===== src/rtl/bcd_scan_display.sv =====
// Scans a captured packed-BCD word across a shared 7-segment bus with one-hot digit enables and a frame strobe.
// Fully registered outputs. Optional leading-zero blanking is enabled with the BCD_SCAN_LZB_EN macro.
module bcd_scan_display #(
    parameter int NUM_DIGITS = 4,
    parameter int SCAN_DIV   = 4
) (
    input  logic                      clk,
    input  logic                      rst,
    input  logic                      en,
    input  logic                      load,
    input  logic [4*NUM_DIGITS-1:0]   digits_in,
    output logic [6:0]                seg,
    output logic [NUM_DIGITS-1:0]     an,
    output logic                      frame_done
);

    localparam int DIV_W = (SCAN_DIV > 1) ? $clog2(SCAN_DIV) : 1;
    localparam int IDX_W = $clog2(NUM_DIGITS);
    localparam logic [DIV_W-1:0] DIV_LAST = DIV_W'(SCAN_DIV - 1);
    localparam logic [IDX_W-1:0] IDX_LAST = IDX_W'(NUM_DIGITS - 1);

    logic [4*NUM_DIGITS-1:0] shadow_q, shadow_d;
    logic [DIV_W-1:0]        div_q, div_d;
    logic [IDX_W-1:0]        idx_q, idx_d;
    logic [6:0]              seg_q, seg_d;
    logic [NUM_DIGITS-1:0]   an_q, an_d;
    logic                    fd_q, fd_d;

    logic [3:0]              cur_digit;
    logic                    cur_blank;
    logic                    slot_end;
    logic                    last_digit;

    function automatic logic [6:0] decode(input logic [3:0] d);
        case (d)
            4'd0:    decode = 7'h3F;
            4'd1:    decode = 7'h06;
            4'd2:    decode = 7'h5B;
            4'd3:    decode = 7'h4F;
            4'd4:    decode = 7'h66;
            4'd5:    decode = 7'h6D;
            4'd6:    decode = 7'h7D;
            4'd7:    decode = 7'h07;
            4'd8:    decode = 7'h7F;
            4'd9:    decode = 7'h6F;
            default: decode = 7'h40;
        endcase
    endfunction

`ifdef BCD_SCAN_LZB_EN
    // blank_vec[i] is set when digits i..top are all zero; digit 0 always shows.
    logic [NUM_DIGITS-1:0] blank_vec;
    logic                  lead_zero;

    always_comb begin
        blank_vec = '0;
        lead_zero = 1'b1;
        for (int i = NUM_DIGITS - 1; i > 0; i--) begin
            lead_zero    = lead_zero & (shadow_q[4*i +: 4] == 4'd0);
            blank_vec[i] = lead_zero;
        end
        cur_blank = blank_vec[idx_q];
    end
`else
    assign cur_blank = 1'b0;
`endif

    assign cur_digit  = shadow_q[4*idx_q +: 4];
    assign slot_end   = (div_q == DIV_LAST);
    assign last_digit = (idx_q == IDX_LAST);

    always_comb begin
        shadow_d = load ? digits_in : shadow_q;
        div_d    = div_q;
        idx_d    = idx_q;
        seg_d    = 7'h00;
        an_d     = '0;
        fd_d     = 1'b0;
        if (en) begin
            seg_d = cur_blank ? 7'h00 : decode(cur_digit);
            an_d  = NUM_DIGITS'(1) << idx_q;
            fd_d  = last_digit && slot_end;
            if (slot_end) begin
                div_d = '0;
                idx_d = last_digit ? '0 : idx_q + 1'b1;
            end else begin
                div_d = div_q + 1'b1;
            end
        end
    end

    always_ff @(posedge clk) begin
        if (rst) begin
            shadow_q <= '0;
            div_q    <= '0;
            idx_q    <= '0;
            seg_q    <= 7'h00;
            an_q     <= '0;
            fd_q     <= 1'b0;
        end else begin
            shadow_q <= shadow_d;
            div_q    <= div_d;
            idx_q    <= idx_d;
            seg_q    <= seg_d;
            an_q     <= an_d;
            fd_q     <= fd_d;
        end
    end

    assign seg        = seg_q;
    assign an         = an_q;
    assign frame_done = fd_q;

endmodule


===== config.mk =====
export PLATFORM = asap7
export DESIGN_NAME = bcd_scan_display
export DESIGN_NICKNAME = d
export VERILOG_FILES = /design/src/rtl/bcd_scan_display.sv
export SDC_FILE = /design/constraint.sdc
export NUM_CORES = 1
export LEC_CHECK = 0
export BUFFER_PORTS_ARGS = -buffer_cell BUFx2_ASAP7_75t_R
export CAP_MARGIN = 20
export CELL_PAD_IN_SITES_DETAIL_PLACEMENT = 1
export CELL_PAD_IN_SITES_GLOBAL_PLACEMENT = 2
export CORE_MARGIN = 1.5
export CORE_UTILIZATION = 39
export CORNER = TC
export CTS_CLUSTER_DIAMETER = 50
export DETAILED_ROUTE_END_ITERATION = 12
export GPL_ROUTABILITY_DRIVEN = 0
export PLACE_DENSITY_LB_ADDON = 0.1
export SLEW_MARGIN = 25
export SYNTH_ARGS = -nofsm -noshare
export SYNTH_HDL_FRONTEND = slang
export SYNTH_SLANG_ARGS = --single-unit

===== constraint.sdc =====
# times in ps, capacitances in fF
create_clock -name clk -period 370 [get_ports clk]
set_input_delay 18.5 -clock clk [delete_from_list [all_inputs] [get_ports clk]]
set_output_delay 18.5 -clock clk [all_outputs]
set_load 1 [all_outputs]

==> results.yml, run 1 <==
synth:
  synth_area_um2: 22.2
  postSynthAreaPerCell_um2: 0.141
  postSynthRegisterBits: 32
  yosys_warnings: 1
  synth.distinct_cells: 28
  netlist_instances: 158
  dominantRegCellSynth: "DFFHQNx1_ASAP7_75t_R"
  async_flop_share_pct: 0
  yosysSeqAreaShare_pct: 42.0
  syn-num-nets: 178
route:
  wl_per_cell_um: 1.49
  dr_wl_m4_um: 35
  vias_per_std_cell: 5.61
  drt-m2-wl_um: 151
  route.antenna.remaining_nets: 0
  detailroute.wirelength.m3_um: 186
  detail_route.iter0.violations: 8
  first_pass_iters: 4
  routed-via-count: 1465
  drc: 0
  postRouteWirelength_um: 388
worst_setup_path:
  required_ps: 408
  criticalPathCategory: "register to register"
  crit_slowest_cell: "DFFHQNx1_ASAP7_75t_R"
  timing.critical_path.cells: "INVx3 > AO211x2 > AND4x2 > AO21x1 > AND3x2"
  setup.worst_path.start_class: "register"
  arrival_ps: 336
  element_type_at_the_critical_path_end: "register"
  timing.critical_path.fanout_max: 17
  worst_path_largest_cell_delay_ps: 105
clock_network:
  cts_post_setup_buffers_inserted: 0
  worst_skew_pair.late_latency_ps: 50
  clock_sinks: 32
  numCtsBuffers: 5
  clock_tree_from_tritoncts: "built"
  root_buffer: "BUFx2_ASAP7_75t_R"
  ctsLongestPathBuffers: 2
  clock_tree.htree_level_count: 2
  path_clk_slew_ps: 29
finish:
  synthToLayoutAreaGrowth_pct: 22.6
  share_of_layout_cells_above_drive_strength_1_pct: 52.7
  filler_cell_count: 382
  layout.cells.most_common_list: "BUFx2_ASAP7_75t_R, DFFHQNx1_ASAP7_75t_R, INVx1_ASAP7_75t_R, NAND2x1_ASAP7_75t_R, OA211x2_ASAP7_75t_R"
  postLayoutCellArea_um2: 27.2
  final_common_cell: "BUFx2_ASAP7_75t_R"
  n_antenna_cell: 0
  nets: 227
  finish.cell_count_without_fillers: 261
sta:
  max_slew_margin_pct: 58.2
  final-max-slew-violation-count: 0
  fin_hold_ws_ps: 3.44
  worstMarginPinSlew_ps: 134
  skew_ps: 4.02
  number_of_setup_violations_in_the_final_report: 0
  post-route-min-period_ps: 298
  rsz_0062_raised_after_global_routing: "false"
  timing.setup.tns_ps: 0
  period_share_pct: 80.4
  max_freq_ghz: 3.36
  timing.final.hold_violations: 0
floorplanning:
  design.die.area_um2: 111
  rows: 27
  fp.dieW_um: 10.5
  chipHeight_um: 10.5
  start_util_pct: 40.6
  fp.coreArea_um2: 54.7
  num_io_pins: 32
place:
  placedInstanceArea_um2: 25.4
  placed_cells: 237
  port_buffers: 31
  dp_hpwl_um: 310
global_route:
  grt_remaining_overflow: 0
  grt_pass1_vias: 1469
  grtUsageTotal_pct: 4.56
  global_route_wire_length_before_repair_um: 657
  grt_start_max_net_pins: 22
outcome:
  run_status: "finished, final reports clean"
min_path:
  hold_path.class: "input pin to register"
pwr:
  p_per_area_nw_per_um2: 7820
  leakage_power_total_uw: 0.0221
  ir_drop_mv: 1.51
  total_power_uw: 213
run:
  max_cap_violations: 0
==> report_power, final <==
group,switching [uW],internal [uW]
clock network,32.6,27.7
registers,4.42,108
logic,16.6,23.1
==> area by class of cell <==
| class | count | area [um^2] | area share (%) |
|---|---|---|---|
| multi-input cells | 96 | 11.0 | 40.5 |
| flip-flops and latches | 32 | 9.33 | 34.3 |
| repair buffers | 50 | 3.67 | 13.5 |
| well taps | 54 | 1.57 | 5.78 |
| inverters | 22 | 0.991 | 3.64 |
| clock buffers | 7 | 0.642 | 2.36 |
==> state kept, by name, indices dropped and copies added (netlist names) <==
name / cells
shadow_q: 16
seg: 7
an: 4
div_q: 2
idx_q: 2
frame_done: 1
==> cells in the mapped netlist, types with 2 or more instances <==
cell type / count / area [um^2]
DFFHQNx1_ASAP7_75t_R: 32 / 9.33
INVx1_ASAP7_75t_R: 21 / 0.919
NAND2x1_ASAP7_75t_R: 21 / 1.84
OA211x2_ASAP7_75t_R: 20 / 2.33
AND2x2_ASAP7_75t_R: 10 / 0.875
AO211x2_ASAP7_75t_R: 8 / 1.87
AND3x1_ASAP7_75t_R: 5 / 0.437
BUFx2_ASAP7_75t_R: 5 / 0.365
OA21x2_ASAP7_75t_R: 5 / 0.510
AO21x1_ASAP7_75t_R: 4 / 0.350
AOI21x1_ASAP7_75t_R: 3 / 0.350
OAI21x1_ASAP7_75t_R: 3 / 0.350
OR3x1_ASAP7_75t_R: 3 / 0.262
AND2x4_ASAP7_75t_R: 2 / 0.292
AOI211x1_ASAP7_75t_R: 2 / 0.350
XNOR2x2_ASAP7_75t_R: 2 / 0.321
==> cells by family after synthesis <==
| logic type | count (synthesis) | synth area share, % |
|---|---|---|
| buf+inv | 30 | 8.40 |
| xor+xnor | 2 | 1.44 |
| compound gates | 47 | 28.7 |
| simple gates | 47 | 19.4 |
| flops | 32 | 42.0 |
==> layer usage <==
| layer | GRT usage [%] | vias up | share of wire [%] |
|---|---|---|---|
| M7 | 0 | - | 0 |
| M6 | 0 | 0 | 0 |
| M5 | 1.69 | 0 | 3.6 |
| M4 | 2.98 | 17 | 9.0 |
| M3 | 9.08 | 60 | 48 |
| M2 | 8.53 | 754 | 39 |
| M1 | - | 634 | - |
==> through the flow <==
stage | utilization, % | worst slack [ps]
CTS | 49.8 | 71.1
global route | 49.8 | 60.7
global placement | 46.3 | 75.6
floorplan | - | 130
finish | 49.8 | 72.4
detailed placement | 46.3 | 71.7
==> critical path: cells and delay by family (launching register included) <==
family / cells / cell delay (ps)
compound gates: 2 / 64
buf+inv: 1 / 44
flops: 1 / 105
simple gates: 2 / 70
==> final timing paths <==
kind / startpoint / end / slack, ps / cells past startpoint
max: idx_q[0] / seg[4] / 72 / 5
min: rst / frame_done / 3 / 4
max reg2reg: idx_q[0] / seg[4] / 72 / 5
min reg2reg: div_q[1] / div_q[1] / 65 / 2
==> what timing repair did <==
item | in CTS | in global routing
endpoints found under the hold margin | 17 | 0
setup endpoints to repair | 0 | 0
hold buffers | 17 | 0
resized for setup | 0 | 0
Note: power is estimated with default switching activity, not from simulation.
==> inputs of run 2 (changes only) <==
--- a/config.mk
+++ b/config.mk
@@ -10,7 +10,7 @@
 export CELL_PAD_IN_SITES_DETAIL_PLACEMENT = 1
 export CELL_PAD_IN_SITES_GLOBAL_PLACEMENT = 2
 export CORE_MARGIN = 1.5
-export CORE_UTILIZATION = 39
+export CORE_UTILIZATION = 33
 export CORNER = TC
 export CTS_CLUSTER_DIAMETER = 50
 export DETAILED_ROUTE_END_ITERATION = 12
==> constraint.sdc (replaced) <==
# times in ps, capacitances in fF
create_clock -name clk -period 270 [get_ports clk]
set_input_delay 13.5 -clock clk [delete_from_list [all_inputs] [get_ports clk]]
set_output_delay 13.5 -clock clk [all_outputs]
set_load 1 [all_outputs]
==> results.yml, run 2 (synthesis gave the netlist of run 1 again) <==
worst_setup_path:
  arrival_ps: 304
  critical_path.startpoint: "idx_q[0]"
  criticalPathCategory: "register to register"
  required_ps: 318
  timing.critical_path.fanout_max: 8
  rr_startpoint: "idx_q[0]"
  timing.reg2reg.worst_path_depth: 6
  element_type_at_the_critical_path_end: "register"
  setup.worst_path.start_class: "register"
place:
  port_buffers: 31
  dp_hpwl_um: 321
clock_network:
  worst_skew_pair.late_latency_ps: 51
  clock_tree_from_tritoncts: "built"
  numCtsBuffers: 5
  cts_post_setup_buffers_inserted: 0
  clock_tree.htree_level_count: 2
  clock_sinks: 32
  ctsLongestPathBuffers: 2
  root_buffer: "BUFx2_ASAP7_75t_R"
  path_clk_slew_ps: 32
route:
  drt-m2-wl_um: 159
  route.antenna.remaining_nets: 0
  postRouteWirelength_um: 404
  first_pass_iters: 2
  routed-via-count: 1489
  vias_per_std_cell: 5.47
  detailroute.wirelength.m3_um: 192
  dr_wl_m4_um: 33
  detail_route.iter0.violations: 32
  drc: 0
  wl_per_cell_um: 1.49
sta:
  post-route-min-period_ps: 256
  max_freq_ghz: 3.90
  rsz_0062_raised_after_global_routing: "false"
  fin_hold_ws_ps: 5.32
  skew_ps: 4.97
  worstMarginPinSlew_ps: 91.3
  period_share_pct: 94.9
  final-max-slew-violation-count: 0
  timing.final.hold_violations: 0
  number_of_setup_violations_in_the_final_report: 0
  max_slew_margin_pct: 71.5
  timing.setup.tns_ps: 0
pwr:
  ir_drop_mv: 1.68
  leakage_power_total_uw: 0.0230
  p_per_area_nw_per_um2: 10700
global_route:
  global_route_wire_length_before_repair_um: 684
  grt_pass1_vias: 1586
  grtUsageTotal_pct: 4.25
  grt_start_max_net_pins: 33
  grt_remaining_overflow: 0
finish:
  n_antenna_cell: 0
  largest_register_ffs: 16
  synthToLayoutAreaGrowth_pct: 25.7
  layout.cells.most_common_list: "BUFx2_ASAP7_75t_R, DFFHQNx1_ASAP7_75t_R, INVx1_ASAP7_75t_R, NAND2x1_ASAP7_75t_R, OA211x2_ASAP7_75t_R"
  final_common_cell: "BUFx2_ASAP7_75t_R"
  register_name_with_the_most_flops: "shadow_q"
  share_of_layout_cells_above_drive_strength_1_pct: 54.7
  nets: 233
floorplanning:
  design.die.area_um2: 126
  num_io_pins: 32
  fp.coreArea_um2: 63.8
  rows: 29
  chipHeight_um: 11.2
  fp.dieW_um: 11.2
  start_util_pct: 34.8
run:
  max_cap_violations: 0
outcome:
  run_status: "finished, final reports clean"
min_path:
  hold_path.class: "input pin to register"
  worstHoldPathCells: 3
  min_from: "digits_in[3]"
-- run 2: changes by cell type in the layout (fill, tap and decap cells not counted) --
cell                  delta
BUFx2_ASAP7_75t_R        +3
INVx3_ASAP7_75t_R        +1
DFFHQNx1_ASAP7_75t_R     -1
BUFx3_ASAP7_75t_R        +3
DFFHQNx2_ASAP7_75t_R     +1
-- run 2: what timing repair did --
| action | CTS | global route |
|---|---|---|
| resized for setup | 0 | 1 |
| setup endpoints to repair | 0 | 3 |
| hold buffers | 18 | 2 |
| endpoints found under the hold margin | 17 | 2 |
-- run 2: where the power goes --
group	switching (uW)	leakage [uW]	internal, uW
registers	5.73	0.00726	149
logic	23.4	0.0149	32.6
clock network	48.3	0.000793	39.4
total	77.4	0.0230	221
-- run 2: worst max-delay path, stage by stage, from the launching register on --
cell	delay (ps)
DFFHQNx2_ASAP7_75t_R	83
BUFx3_ASAP7_75t_R	36
NAND2x1_ASAP7_75t_R	12
OA211x2_ASAP7_75t_R	35
NOR2x1_ASAP7_75t_R	22
OA21x2_ASAP7_75t_R	29
OA211x2_ASAP7_75t_R	36
-- run 2: final cells by class --
| class | instances | area, um^2 |
|---|---|---|
| Clock buffer | 7 | 0.642 |
| Clock inverter | 1 | 0.0729 |
| Fill cell | 417 | 35.9 |
| Inverter | 22 | 0.991 |
| Multi-Input combinational cell | 96 | 11.0 |
| Sequential cell | 32 | 9.35 |
| Tap cell | 58 | 1.69 |
| Timing Repair Buffer | 56 | 4.16 |
-- run 2: final timing paths --
path	endpoint	slack, ps
setup / recovery	seg[5]	14
hold / removal	shadow_q[3]	5
setup reg to reg	seg[5]	14
hold reg to reg	div_q[1]	67
-- run 2: layer usage --
metal  track usage, %  share of wire [%]  vias up
M7                  0                  0        -
M3               8.51                 48       48
M5               1.73                4.7        0
M6                  0                  0        0
M2               7.98                 39      773
M1                  -                  -      647
M4               2.55                8.2       21
-- run 2: metrics by stage --
step                      utilization [%]  worst slack (ps)  total power, uW  cells  cell area [um^2]
after floorplan                         -              30.3              201    158              22.2
after global routing                 43.7              5.64              308    272              27.9
final                                43.7              13.9              298    272              27.9
after global placement               40.3              7.95              211    244              25.7
after detailed placement             40.3              3.04              212    244              25.7
after CTS                            43.5              2.63              300    270              27.8
==> inputs of run 3 (changes only) <==
--- a/config.mk
+++ b/config.mk
@@ -16,6 +16,7 @@
 export DETAILED_ROUTE_END_ITERATION = 12
 export GPL_ROUTABILITY_DRIVEN = 0
 export PLACE_DENSITY_LB_ADDON = 0.1
+export SETUP_SLACK_MARGIN = 30.0
 export SLEW_MARGIN = 25
 export SYNTH_ARGS = -nofsm -noshare
 export SYNTH_HDL_FRONTEND = slang
==> results.yml, run 3 (synthesis gave the netlist of run 1 again) <==
worst_setup_path:
  criticalPathCategory: "register to register"
  element_type_at_the_critical_path_end: "register"
  setup.worst_path.start_class: "register"
  required_ps: 309
  arrival_ps: 290
  rr_startpoint: "idx_q[0]"
  critical_path.startpoint: "idx_q[0]"
  rrSetupSlack_ps: 19
  timing.critical_path.fanout_max: 4
floorplanning:
  design.die.area_um2: 126
  rows: 29
  fp.coreArea_um2: 63.8
  start_util_pct: 34.8
  chipHeight_um: 11.2
  fp.dieW_um: 11.2
  num_io_pins: 32
route:
  route.antenna.remaining_nets: 0
  vias_per_std_cell: 5.59
  postRouteWirelength_um: 418
  wl_per_cell_um: 1.49
  drc: 0
  first_pass_iters: 2
  routed-via-count: 1564
  detail_route.iter0.violations: 25
outcome:
  run_status: "finished, final reports clean"
finish:
  n_antenna_cell: 0
  final_common_cell: "BUFx2_ASAP7_75t_R"
  largest_register_ffs: 16
  footprint_of_the_multi_input_gates_um2: 11.1
  finish.cell_count_without_fillers: 280
  filler_cell_count: 421
  register_name_with_the_most_flops: "shadow_q"
  synthToLayoutAreaGrowth_pct: 30.8
  share_of_layout_cells_above_drive_strength_1_pct: 56.8
  layout.cells.most_common_list: "BUFx2_ASAP7_75t_R, DFFHQNx1_ASAP7_75t_R, INVx1_ASAP7_75t_R, NAND2x1_ASAP7_75t_R, OA211x2_ASAP7_75t_R"
  layout.area.seq_um2: 9.35
  nets: 241
sta:
  post-route-min-period_ps: 251
  period_share_pct: 93.0
  skew_ps: 5.35
  timing.setup.tns_ps: 0
  fin_hold_ws_ps: 5.08
  max_slew_margin_pct: 71.3
  max_freq_ghz: 3.98
  timing.final.hold_violations: 0
  number_of_setup_violations_in_the_final_report: 0
  rsz_0062_raised_after_global_routing: "true"
  final-max-slew-violation-count: 0
  worstMarginPinSlew_ps: 91.9
clock_network:
  clock_tree_from_tritoncts: "built"
  clock_sinks: 32
  root_buffer: "BUFx2_ASAP7_75t_R"
  ctsLongestPathBuffers: 2
  path_clk_slew_ps: 33
  clock_tree.htree_level_count: 2
  numCtsBuffers: 5
  worst_skew_pair.late_latency_ps: 52
pwr:
  p_per_area_nw_per_um2: 10300
  total_power_uw: 301
  ir_drop_mv: 1.71
  leakage_power_total_uw: 0.0259
global_route:
  grt_pass1_vias: 1644
  grt_remaining_overflow: 0
  grtUsageTotal_pct: 4.36
  global_route_wire_length_before_repair_um: 702
  grt_start_max_net_pins: 33
place:
  dp_hpwl_um: 321
  port_buffers: 31
  placed_cells: 244
min_path:
  hold_path.class: "input pin to register"
  min_from: "digits_in[3]"
run:
  max_cap_violations: 0
==> run 3: worst paths after layout <==
check,to,cells past startpoint
max,seg[3],7
min,shadow_q[3],3
max reg2reg,seg[3],7
min reg2reg,div_q[1],2
==> run 3: where the power goes <==
part | internal, uW | switching [uW]
sequential | 149 | 5.67
combinational | 34.2 | 24.2
clock | 39.4 | 48.6
total | 222 | 78.4
==> run 3: critical path, stage by stage (launching register included) <==
cell	delay [ps]
DFFHQNx2_ASAP7_75t_R	72
BUFx6f_ASAP7_75t_R	26
BUFx6f_ASAP7_75t_R	18
NAND2x1_ASAP7_75t_R	9
OA211x2_ASAP7_75t_R	37
AO211x2_ASAP7_75t_R	30
OA21x2_ASAP7_75t_R	22
OA211x2_ASAP7_75t_R	24
==> run 3: layout make-up <==
type | instances | area share (%)
Tap cell | 58 | 5.82
Timing Repair Buffer | 63 | 17.6
Sequential cell | 32 | 32.1
Clock buffer | 7 | 2.21
Inverter | 22 | 3.46
Clock inverter | 1 | 0.251
Timing Repair inverter | 1 | 0.201
Multi-Input combinational cell | 96 | 38.3
==> run 3: through the flow <==
stage | cell area (um^2) | setup slack, ps | utilization, %
2_1_floorplan | 22.2 | 30.3 | -
3_3_place_gp | 25.7 | 7.95 | 40.3
3_5_place_dp | 25.7 | 3.04 | 40.3
4_1_cts | 28.9 | 19.6 | 45.3
5_1_grt | 29.1 | 14.1 | 45.5
6_report | 29.1 | 18.9 | 45.5
==> run 3: repair_timing <==
item                                   in CTS  in global routing
endpoints found under the hold margin      17                  2
hold buffers                               18                  2
gates cloned                                1                  0
setup buffers                               7                  0
setup endpoints to repair                   7                  6
pin swaps                                   3                  1
resized for setup                          12                  0
==> run 3: per-layer routing <==
metal / GRT usage, % / part of all wire (%) / vias up / routed length, um
M4: 2.55 / 8.1 / 21 / 34
M6: 0 / 0 / 0 / 0
M7: 0 / 0 / - / 0
M1: - / - / 663 / -
M3: 8.90 / 49 / 50 / 203
M5: 1.73 / 4.5 / 0 / 19
M2: 8.07 / 39 / 830 / 161
